[src/rtl/demux_collector.sv]
// demux_collector
//   Four-lane request collector with round-robin serialisation. Each lane
//   buffers one data bit. Buffered entries are emitted one at a time as a
//   (lane select, data bit) pair on a valid/ready output.
//
// Ports
//   clk    in   rising-edge clock
//   rst_n  in   asynchronous active-low reset
//   req    in   [3:0] per-lane request, held until acked
//   din    in   [3:0] per-lane data bit, valid while req is high
//   ack    out  [3:0] per-lane accept (combinational from req and pending)
//   valid  out  output entry present (registered)
//   ready  in   downstream accepts the current output entry
//   sel    out  [1:0] lane index of the current output entry (registered)
//   dout   out  data bit of the current output entry (registered)
//
// state | meaning
// IDLE  | no output entry presented (valid=0)
// HOLD  | output entry presented, waiting for ready (valid=1)

module demux_collector (
    input  logic       clk,
    input  logic       rst_n,
    input  logic [3:0] req,
    input  logic [3:0] din,
    output logic [3:0] ack,
    output logic       valid,
    input  logic       ready,
    output logic [1:0] sel,
    output logic       dout
);

    typedef enum logic {
        IDLE = 1'b0,
        HOLD = 1'b1
    } state_t;

    state_t     state;
    state_t     state_nxt;

    logic [3:0] pending;
    logic [3:0] pending_nxt;
    logic [3:0] pdata;
    logic [3:0] pdata_nxt;
    logic [1:0] ptr;
    logic [1:0] ptr_nxt;
    logic [1:0] sel_nxt;
    logic       dout_nxt;

    logic       load;
    logic       found;
    logic [1:0] win;
    logic       grant;
    logic [3:0] grant_mask;

    // A lane already holding an entry is not acked, so buffered data is
    // never overwritten. ready does not reach ack.
    assign ack   = {4{rst_n}} & req & ~pending;

    // valid is the state flop itself.
    assign valid = (state == HOLD);
    assign load  = ~valid | ready;

    // Round-robin pick over registered pending, starting at ptr. Scanning
    // from the farthest offset down lets the nearest pending lane win.
    always_comb begin
        logic [1:0] idx;
        found = 1'b0;
        win   = ptr;
        idx   = ptr;
        for (int k = 3; k >= 0; k--) begin
            idx = ptr + 2'(k);
            if (pending[idx]) begin
                found = 1'b1;
                win   = idx;
            end
        end
    end

    // State register and datapath flops.
    always_ff @(posedge clk or negedge rst_n) begin
        if (!rst_n) begin
            state   <= IDLE;
            pending <= 4'b0000;
            pdata   <= 4'b0000;
            ptr     <= 2'b00;
            sel     <= 2'b00;
            dout    <= 1'b0;
        end else begin
            state   <= state_nxt;
            pending <= pending_nxt;
            pdata   <= pdata_nxt;
            ptr     <= ptr_nxt;
            sel     <= sel_nxt;
            dout    <= dout_nxt;
        end
    end

    // Next-state logic.
    always_comb begin
        state_nxt = state;
        case (state)
            IDLE: if (found) state_nxt = HOLD;
            HOLD: if (ready) state_nxt = found ? HOLD : IDLE;
            default: state_nxt = IDLE;
        endcase
    end

    // Output / datapath update. A grant only happens when the output
    // register is loadable; otherwise everything already presented or
    // buffered stays frozen while empty lanes may still capture.
    always_comb begin
        grant      = load & found;
        grant_mask = 4'b0000;
        if (grant) grant_mask[win] = 1'b1;

        // ack never targets a pending lane, so capture and grant never
        // collide on the same bit.
        pending_nxt = (pending & ~grant_mask) | ack;
        pdata_nxt   = (pdata & ~ack) | (din & ack);

        ptr_nxt  = ptr;
        sel_nxt  = sel;
        dout_nxt = dout;
        if (grant) begin
            ptr_nxt  = win + 2'd1;
            sel_nxt  = win;
            dout_nxt = pdata[win];
        end
    end

endmodule

[config.mk]
export PLATFORM = ihp-sg13g2
export DESIGN_NAME = demux_collector
export DESIGN_NICKNAME = d
export VERILOG_FILES = /design/src/rtl/demux_collector.sv
export SDC_FILE = /design/constraint.sdc
export NUM_CORES = 1
export LEC_CHECK = 0
export ABC_CLOCK_PERIOD_IN_PS = 2300
export BUFFER_PORTS_ARGS = -buffer_cell sg13g2_buf_2
export CAP_MARGIN = 40
export CORE_AREA = 25 25 88 91
export DETAILED_ROUTE_END_ITERATION = 8
export DIE_AREA = 0 0 113 116
export PLACE_DENSITY = 0.56
export SLEW_MARGIN = 20
export SYNTH_ARGS = -nofsm -noshare
export SYNTH_HDL_FRONTEND = slang
export SYNTH_SLANG_ARGS = --single-unit
[constraint.sdc]
create_clock -name clk -period 2.3 [get_ports clk]
set_clock_uncertainty 0.15 [all_clocks]
set_input_delay 0.23 -clock clk [delete_from_list [all_inputs] [get_ports clk]]
set_output_delay 0.23 -clock clk [all_outputs]
set_load 0.05 [all_outputs]
==> results of run 1 <==
[worst max-delay path: cells and delay by family]
family	cells	cell delay (ns)
and+or+nand+nor	2	0.20
buffers and inverters	3	0.49
[cells by family (layout without fill, tap and decap cells)]
| logic type | Yosys count | in the layout |
|---|---|---|
| simple gates | 28 | 28 |
| flops | 14 | 14 |
| compound gates | 12 | 12 |
| mux | 8 | 8 |
| buf+inv | 8 | 31 |
| xor+xnor | 1 | 1 |
[registers in the layout, indices dropped and copies added (netlist names)]
register / cells
dout: 1
pdata: 4
sel: 2
valid: 1
ptr: 2
pending: 4
[final timing paths]
kind                                   end  startpoint
worst max-delay path                ack[2]       rst_n
worst min-delay path              pdata[3]      din[3]
worst max register to register  pending[0]  pending[2]
worst min register to register        dout        dout
max in group asynchronous       pending[0]       rst_n
min in group asynchronous            valid       rst_n
[layout make-up]
| type | count | area, um2 | share of cell area, % |
|---|---|---|---|
| clock buffers | 3 | 27.2 | 1.82 |
| flip-flops and latches | 14 | 686 | 45.9 |
| multi-input cells | 49 | 561 | 37.5 |
| inverters | 8 | 43.5 | 2.91 |
| repair buffers | 20 | 178 | 11.9 |
[synth_stat cells, types with 2 or more instances]
master and count:
nand2b_2 2, nor2_1 4, a21o_1 3, nand3b_1 2, nor2b_1 2, dfrbpq_1 14
mux2_1 6, nand2b_1 2, a21oi_1 4, nand2_1 5, o21ai_1 5, nand3_1 6
mux2_2 2, inv_1 8
[through the flow]
step | power (W) | hold slack [ns] | area (um2)
floorplan | 0.000878 | 0.141 | 1290
global placement | 0.000977 | 0.141 | 1470
detailed placement | 0.000986 | 0.145 | 1470
CTS | 0.00106 | 0.0808 | 1500
global route | 0.00111 | 0.0676 | 1500
finish | 0.00104 | 0.0884 | 1500
[where the power goes]
part           switching [W]  internal, W
clock              0.0000476    0.0000263
combinational       0.000223     0.000195
sequential         0.0000653     0.000487
[metal layers]
| layer | vias to the layer above | wire length [um] | track usage [%] |
|---|---|---|---|
| Metal1 | 302 | - | - |
| Metal2 | 230 | 1190 | 5.84 |
| Metal3 | 2 | 1170 | 4.84 |
| Metal4 | 0 | 14 | 0 |
| Metal5 | - | 0 | 0 |
==> reports/qor.yml, run 1 <==
outcome:
  status: "finished clean"
timing:
  hold_violations: 0
  slew_violations: 0
  final.min_clock_period_ns: 1.31
  tightestPinTransition_ns: 0.175
  slew_headroom_pct: 93.0
  finalSetupViolations: 0
  worst_slack_ns: 0.987
  drv_fanout: 0
  fin_crit_sh_pct: 57.1
  timing.fmax_mhz: 762
  rsz0062_at_grt: "false"
  setup_tns_ns: 0
critical_path:
  cp.arrival_ns: 0.93
  crit_type: "in2out"
  path_max_fanout: 8
  path_common_cell: "buf_2"
  r2r_setup_slack_ns: 1.11
  max_stage_delay_ns: 0.20
  start_kind: "input pin"
  crit_slowest_cell: "buf_1"
  crit_chain: "buf_2 > buf_1 > nand2_1 > nor2_1 > buf_2"
  end_kind: "primary output"
  cp.required_ns: 1.92
  worstRegToRegCells: 6
synthesis:
  ys_seq_area_share_pct: 53.2
  synth_xor_area_share_pct: 1.13
  yosysWarnings: 1
  yosys-top-cells-area: "dfrbpq_1 (53%), mux2_1 (8.4%), nand3_1 (4.2%)"
  ys_ff_latch: 14
  syn_area_per_cell_um2: 18.2
  syn_inst: 71
  ys.flop_type: "dfrbpq_1"
  synth_compound_area_share_pct: 9.28
  synth_area_mm2: 0.00129
  synthesis.nets: 82
  synth_comb_area_leader: "simple AND/OR/NAND/NOR gates"
  synth-simple-area-share_pct: 21.5
  yosys.area.top_type: "dfrbpq_1"
  synth_cell_types: 20
  muxShareOfSynthArea_pct: 11.5
  synth_top_area_share_pct: 53.2
drt:
  wl_per_cell_um: 25.2
  dr.pass1.iters: 2
  viasPerCell: 5.68
  remaining_drc_errors: 0
  final_antenna_net_count: 0
  wirelength_um: 2370
  vias: 534
  first_iter_violations: 27
clock_tree:
  postCtsSetupBuffers: 0
  postCtsHoldBufs: 0
  ctsLongestPathBuffers: 2
  clock_latency_ns: 0.17
  cts_buffers: 3
  cts_root_buffer: "buf_2"
  cts_resized: 0
  cts_sinks: 14
  cts_tree: "done"
  h-tree-depth: 1
  cts.reportedPaths.clkPinSlew_ns: 0.08
die:
  die_w_um: 113
  fp.dieH_um: 116
  tap_cells: 0
  start_util_pct: 32.2
  fp.dieArea_mm2: 0.0131
  rows: 17
  io_pins: 19
  core_mm2: 0.00401
cells_and_area:
  layout_commonest_cell: "buf_2"
  diodes: 0
  fillers: 273
  drive_gt1_share_pct: 29.8
  nets: 107
  instances_no_fill: 94
  final_cell_mix: "buf_2 (21), dfrbpq_1 (14), inv_1 (8), nand3_1 (6), mux2_1 (6)"
  post-route-util_pct: 37.3
  syn2layout_area_growth_pct: 15.9
global_route:
  grt_usage_pct: 2.65
  grt_pass1_vias: 579
  grt_overflow: 0
  grt_max_degree: 9
  grt_pass1_wl_um: 3770
  antenna_found_initial: 0
placement:
  io_buffers: 18
  routabilityCongestion: 0.493
  dp.final_hpwl_um: 1960
  place_ws_ns: 0.947
  dp.cells: 91
flow_run:
  cap_violations: 0
min_path:
  holdPathStages: 2
  hold_class: "in2reg"
pwr:
  vdd_drop_max_v: 0.00340
  power.density_mw_per_mm2: 698
  p_leak_nw: 162
Note: power is estimated with default switching activity, not from simulation.
==> run 2: changes to the inputs <==
--- a/config.mk
+++ b/config.mk
@@ -5,13 +5,13 @@
 export SDC_FILE = /design/constraint.sdc
 export NUM_CORES = 1
 export LEC_CHECK = 0
-export ABC_CLOCK_PERIOD_IN_PS = 2300
+export ABC_CLOCK_PERIOD_IN_PS = 1080
 export BUFFER_PORTS_ARGS = -buffer_cell sg13g2_buf_2
 export CAP_MARGIN = 40
 export CORE_AREA = 25 25 88 91
 export DETAILED_ROUTE_END_ITERATION = 8
 export DIE_AREA = 0 0 113 116
-export PLACE_DENSITY = 0.56
+export PLACE_DENSITY = 0.58
 export SLEW_MARGIN = 20
 export SYNTH_ARGS = -nofsm -noshare
 export SYNTH_HDL_FRONTEND = slang
==> constraint.sdc (replaced) <==
create_clock -name clk -period 1.08 [get_ports clk]
set_clock_uncertainty 0.15 [all_clocks]
set_input_delay 0.108 -clock clk [delete_from_list [all_inputs] [get_ports clk]]
set_output_delay 0.108 -clock clk [all_outputs]
set_load 0.05 [all_outputs]
==> reports/qor.yml, run 2 (synthesis results as in run 1) <==
timing:
  finalSetupViolations: 8
  timing.fmax_mhz: 877
  slew_headroom_pct: 92.3
  slew_violations: 0
  rsz0062_at_grt: "true"
  tightestPinTransition_ns: 0.193
  fin_crit_sh_pct: 106
  worst_slack_ns: -0.0608
  final.min_clock_period_ns: 1.14
  hold_violations: 0
  drv_fanout: 0
cells_and_area:
  diodes: 0
  final_cell_mix: "buf_1 (25), buf_2 (21), dfrbpq_1 (7), dfrbpq_2 (7)"
  layout_commonest_cell: "buf_1"
  reg_top3: "pdata x4, pending x4"
  syn2layout_area_growth_pct: 44.0
  nets: 138
  instances_no_fill: 126
  drive_gt1_share_pct: 38.1
global_route:
  antenna_found_initial: 0
  grt_pass1_vias: 708
  busiest_layer: "Metal2"
  grt_max_degree: 9
  grt_usage_pct: 3.09
  use_metal2_pct: 7.38
  grt_pass1_wl_um: 4420
  grt_use_metal4_pct: 0
  grt_overflow: 0
  use_metal3_pct: 5.18
clock_tree:
  cts_sinks: 14
  cts.reportedPaths.clkPinSlew_ns: 0.09
  ctsLongestPathBuffers: 2
  clock_latency_ns: 0.18
  cts_tree: "done"
  cts_root_buffer: "buf_2"
  h-tree-depth: 1
  cts_buffers: 3
flow_run:
  cap_violations: 0
critical_path:
  crit_type: "reg2reg"
  end_kind: "flip-flop"
  start_kind: "flip-flop"
  cp.required_ns: 0.99
  cp.arrival_ns: 1.05
  path_max_fanout: 6
placement:
  place_ws_ns: -0.0660
  dp.final_hpwl_um: 2080
  io_buffers: 18
  dp.cells: 104
  routabilityCongestion: 0.501
die:
  fp.dieArea_mm2: 0.0131
  start_util_pct: 32.2
  die_w_um: 113
  tap_cells: 0
  fp.dieH_um: 116
  io_pins: 19
  rows: 17
  core_mm2: 0.00401
drt:
  wl_per_cell_um: 23.0
  dr.pass1.iters: 4
  viasPerCell: 5.38
  vias: 678
  remaining_drc_errors: 0
  wirelength_um: 2900
  first_iter_violations: 51
  final_antenna_net_count: 0
outcome:
  status: "finished, violations left"
  failed_checks: "negative setup slack"
min_path:
  hold_class: "in2reg"
pwr:
  p_leak_nw: 146
  power.density_mw_per_mm2: 1370
  vdd_drop_max_v: 0.00961
-- run 2: cell count changes in the layout (fill, tap and decap cells not counted), sizes merged --
cell,delta
buf,+27
dlygate4sd3,+5
-- run 2: per-stage QoR --
step / area, um2 / setup TNS [ns] / utilization (%) / hold slack, ns / power, W
after floorplan: 1300 / 0 / - / 0.0550 / 0.00188
after CTS: 1770 / -0.123 / 44.1 / -0.0320 / 0.00247
after detailed placement: 1580 / -0.240 / 39.4 / 0.153 / 0.00220
final: 1860 / -0.239 / 46.3 / 0.0125 / 0.00255
after global routing: 1860 / -1.04 / 46.3 / 0.0190 / 0.00271
after global placement: 1580 / -0.208 / 39.4 / 0.147 / 0.00219
-- run 2: layer usage --
metal	routed length, um	share of wire, %
Metal5	0	0
Metal2	1490	51
Metal3	1310	45
Metal4	101	3.5
-- run 2: final cells by class --
class / count / area, um2
flip-flops and latches: 14 / 699
fillers: 245 / 2150
multi-input cells: 49 / 579
clock buffers: 4 / 34.5
inverters: 8 / 50.8
repair buffers: 51 / 495
-- run 2: worst paths after layout --
kind	startpoint	end	slack (ns)	depth (start not counted)
max reg2reg	pending[3]	dout	-0.06	6
max in group asynchronous	rst_n	pdata[0]	0.52	2
min	req[2]	pending[2]	0.01	4
min reg2reg	sel[0]	sel[0]	0.17	1
max	pending[3]	dout	-0.06	6
min in group asynchronous	rst_n	pending[2]	0.10	2
-- run 2: critical path, stage by stage (launching register included) --
cell	delay (ns)
dfrbpq_2	0.23
nand3b_1	0.08
nand4_1	0.13
nand2_2	0.12
mux2_2	0.21
nand2b_2	0.04
nand3_1	0.06
-- run 2: report_power, final --
part | internal, W | total [W] | switching (W)
Combinational | 0.000594 | 0.00119 | 0.000593
Sequential | 0.00106 | 0.00119 | 0.000130
Clock | 0.0000664 | 0.000174 | 0.000108
Total | 0.00172 | 0.00255 | 0.000830
-- run 2: repair_timing --
action | CTS | global route
setup buffers | 6 | 8
gates resized for setup | 10 | 10
setup endpoints to repair | 10 | 13
hold buffers | 5 | 0
hold endpoints to repair | 6 | 0
pin swaps | 9 | 6
==> run 3: changes to the inputs <==
--- a/config.mk
+++ b/config.mk
@@ -5,13 +5,14 @@
 export SDC_FILE = /design/constraint.sdc
 export NUM_CORES = 1
 export LEC_CHECK = 0
+export ABC_AREA = 1
 export ABC_CLOCK_PERIOD_IN_PS = 1080
 export BUFFER_PORTS_ARGS = -buffer_cell sg13g2_buf_2
 export CAP_MARGIN = 40
 export CORE_AREA = 25 25 88 91
 export DETAILED_ROUTE_END_ITERATION = 8
 export DIE_AREA = 0 0 113 116
-export PLACE_DENSITY = 0.58
+export PLACE_DENSITY = 0.66
 export SLEW_MARGIN = 20
 export SYNTH_ARGS = -nofsm -noshare
 export SYNTH_HDL_FRONTEND = slang
==> reports/qor.yml, run 3 <==
drt:
  wl_per_cell_um: 19.2
  first_iter_violations: 57
  final_antenna_net_count: 0
  viasPerCell: 4.97
  remaining_drc_errors: 0
  vias: 879
  wirelength_um: 3390
  dr.pass1.iters: 4
timing:
  final.min_clock_period_ns: 1.33
  worst_slack_ns: -0.255
  holdWs_ns: 0.0308
  rsz0062_at_grt: "true"
  finalSetupViolations: 9
  slew_headroom_pct: 94.4
  slew_violations: 0
  tightestPinTransition_ns: 0.139
  hold_violations: 0
  fin_crit_sh_pct: 124
  timing.fmax_mhz: 749
  drv_fanout: 0
  setup_tns_ns: -2.06
cells_and_area:
  layout_commonest_cell: "buf_1"
  fin_area_mm2: 0.00228
  final_cell_mix: "buf_1 (35), nand2_2 (19), buf_2 (19), nand2_1 (15), nand3_1 (11)"
  diodes: 0
  drive_gt1_share_pct: 38.4
  syn2layout_area_growth_pct: 43.6
  reg_top3: "pdata x4, pending x4"
  nets: 189
  post-route-util_pct: 56.9
die:
  die_w_um: 113
  tap_cells: 0
  start_util_pct: 39.6
  fp.dieH_um: 116
  rows: 17
  core_mm2: 0.00401
  io_pins: 19
  fp.dieArea_mm2: 0.0131
global_route:
  antenna_found_initial: 0
  grt_overflow: 0
  grt_usage_pct: 3.75
  grt_max_degree: 9
  grt_pass1_vias: 923
  grt_pass1_wl_um: 5520
outcome:
  status: "finished, violations left"
  failed_checks: "negative setup slack"
placement:
  dp.final_hpwl_um: 2680
  post_dp_cell_area_mm2: 0.00198
  routabilityCongestion: 0.478
  io_buffers: 18
critical_path:
  r2r_end: "pending[3]"
  crit_type: "reg2reg"
  r2r_setup_slack_ns: -0.25
  worstRegToRegCells: 12
  cp.arrival_ns: 1.25
  path_max_fanout: 7
  worstReg2RegStart: "ptr[0]"
  start_kind: "flip-flop"
  cp.required_ns: 1.00
  end_kind: "flip-flop"
synthesis:
  synth_top_area_share_pct: 43.2
  ys.flop_type: "dfrbpq_1"
  ys_seq_area_share_pct: 43.2
  synthesis.nets: 123
  ys_top_cells_by_count: "nand2_1 (20), dfrbpq_1 (14), nand2_2 (14)"
  yosysMostFrequentCell: "nand2_1"
  yosysWarnings: 1
  ys_ff_latch: 14
  synth_area_mm2: 0.00159
  syn_inst: 112
  synth_cell_types: 20
  syn_area_per_cell_um2: 14.2
  yosys.area.top_type: "dfrbpq_1"
  yosys-top-cells-area: "dfrbpq_1 (43%), nand2_2 (9.6%), nand2_1 (9.1%)"
min_path:
  hold_path_end: "valid"
  worstHoldStart: "ready"
  holdPathStages: 3
  hold_class: "in2reg"
clock_tree:
  clock_latency_ns: 0.17
  cts_tree: "done"
  cts_sinks: 14
  cts_buffers: 3
  cts_root_buffer: "buf_2"
  cts.reportedPaths.clkPinSlew_ns: 0.08
  h-tree-depth: 1
  ctsLongestPathBuffers: 2
flow_run:
  cap_violations: 0
run 3: changes by cell type after synthesis, moves of 3 or more:
cell	previous run	this run
nand2_1	5	20
mux2_1	6	3
nor2_1	4	7
inv_2	0	3
nand3_1	6	11
inv_1	8	12
nor2_2	1	6
nand2_2	1	14
run 3: layout make-up:
cell class | count | area [um2]
timing repair buffer | 62 | 630
inverter | 15 | 98.0
multi-input combinational | 82 | 827
clock buffer | 4 | 34.5
sequential | 14 | 693
fill | 231 | 1730
run 3: repair_timing:
action	in CTS	in global routing
setup buffers	8	2
pin swaps	6	2
hold buffers	5	0
resized for setup	6	15
setup endpoints to repair	13	14
hold endpoints to repair	5	0
run 3: logic make-up after synthesis:
kind of cell / after synthesis / share of synthesized area, %
xor gates and xnor gates: 2 / 1.83
buffers and inverters: 16 / 6.96
AOI/OAI and AO/OA: 13 / 7.76
muxes: 3 / 3.42
DFF: 14 / 43.2
and+or+nand+nor: 64 / 36.9
run 3: stage by stage:
step / setup WS, ns / instances
after global routing: -0.355 / 177
after global placement: -0.200 / 158
after floorplan: -0.0818 / 112
final: -0.255 / 177
after detailed placement: -0.235 / 158
after CTS: -0.242 / 175
run 3: worst max-delay path by stage:
stage,from,to,slack (ns),cells after the start
finish,ptr[0],pending[3],-0.25,12
CTS,ptr[0],dout,-0.24,12
global route,ptr[0],dout,-0.35,12
detailed placement,ptr[0],dout,-0.23,12
floorplan,ptr[0],dout,-0.08,10
global placement,ptr[0],ptr[1],-0.20,11
run 3: worst max-delay path, cell delays in order, from the launching register on:
cell	delay, ns
dfrbpq_2	0.24
inv_2	0.06
nand2_1	0.05
nand2_2	0.08
nand2_2	0.05
nand2_2	0.06
nor2_2	0.09
nand2_2	0.09
nand2_2	0.04
nand2_2	0.09
buf_1	0.09
o21ai_1	0.10
nand2_1	0.06
run 3: routing by layer:
metal | global-route usage (%) | wire length, um | vias to the layer above | share of wire (%)
Metal5 | 0 | 0 | - | 0
Metal4 | 0 | 105 | 0 | 3.1
Metal3 | 4.76 | 1210 | 20 | 36
Metal2 | 10.9 | 2080 | 361 | 61
Metal1 | - | - | 498 | -
Power of run 3 is left out: the tool's default activity adds up to more than one toggle a clock period on the data nets, which glitch-free logic cannot reach.
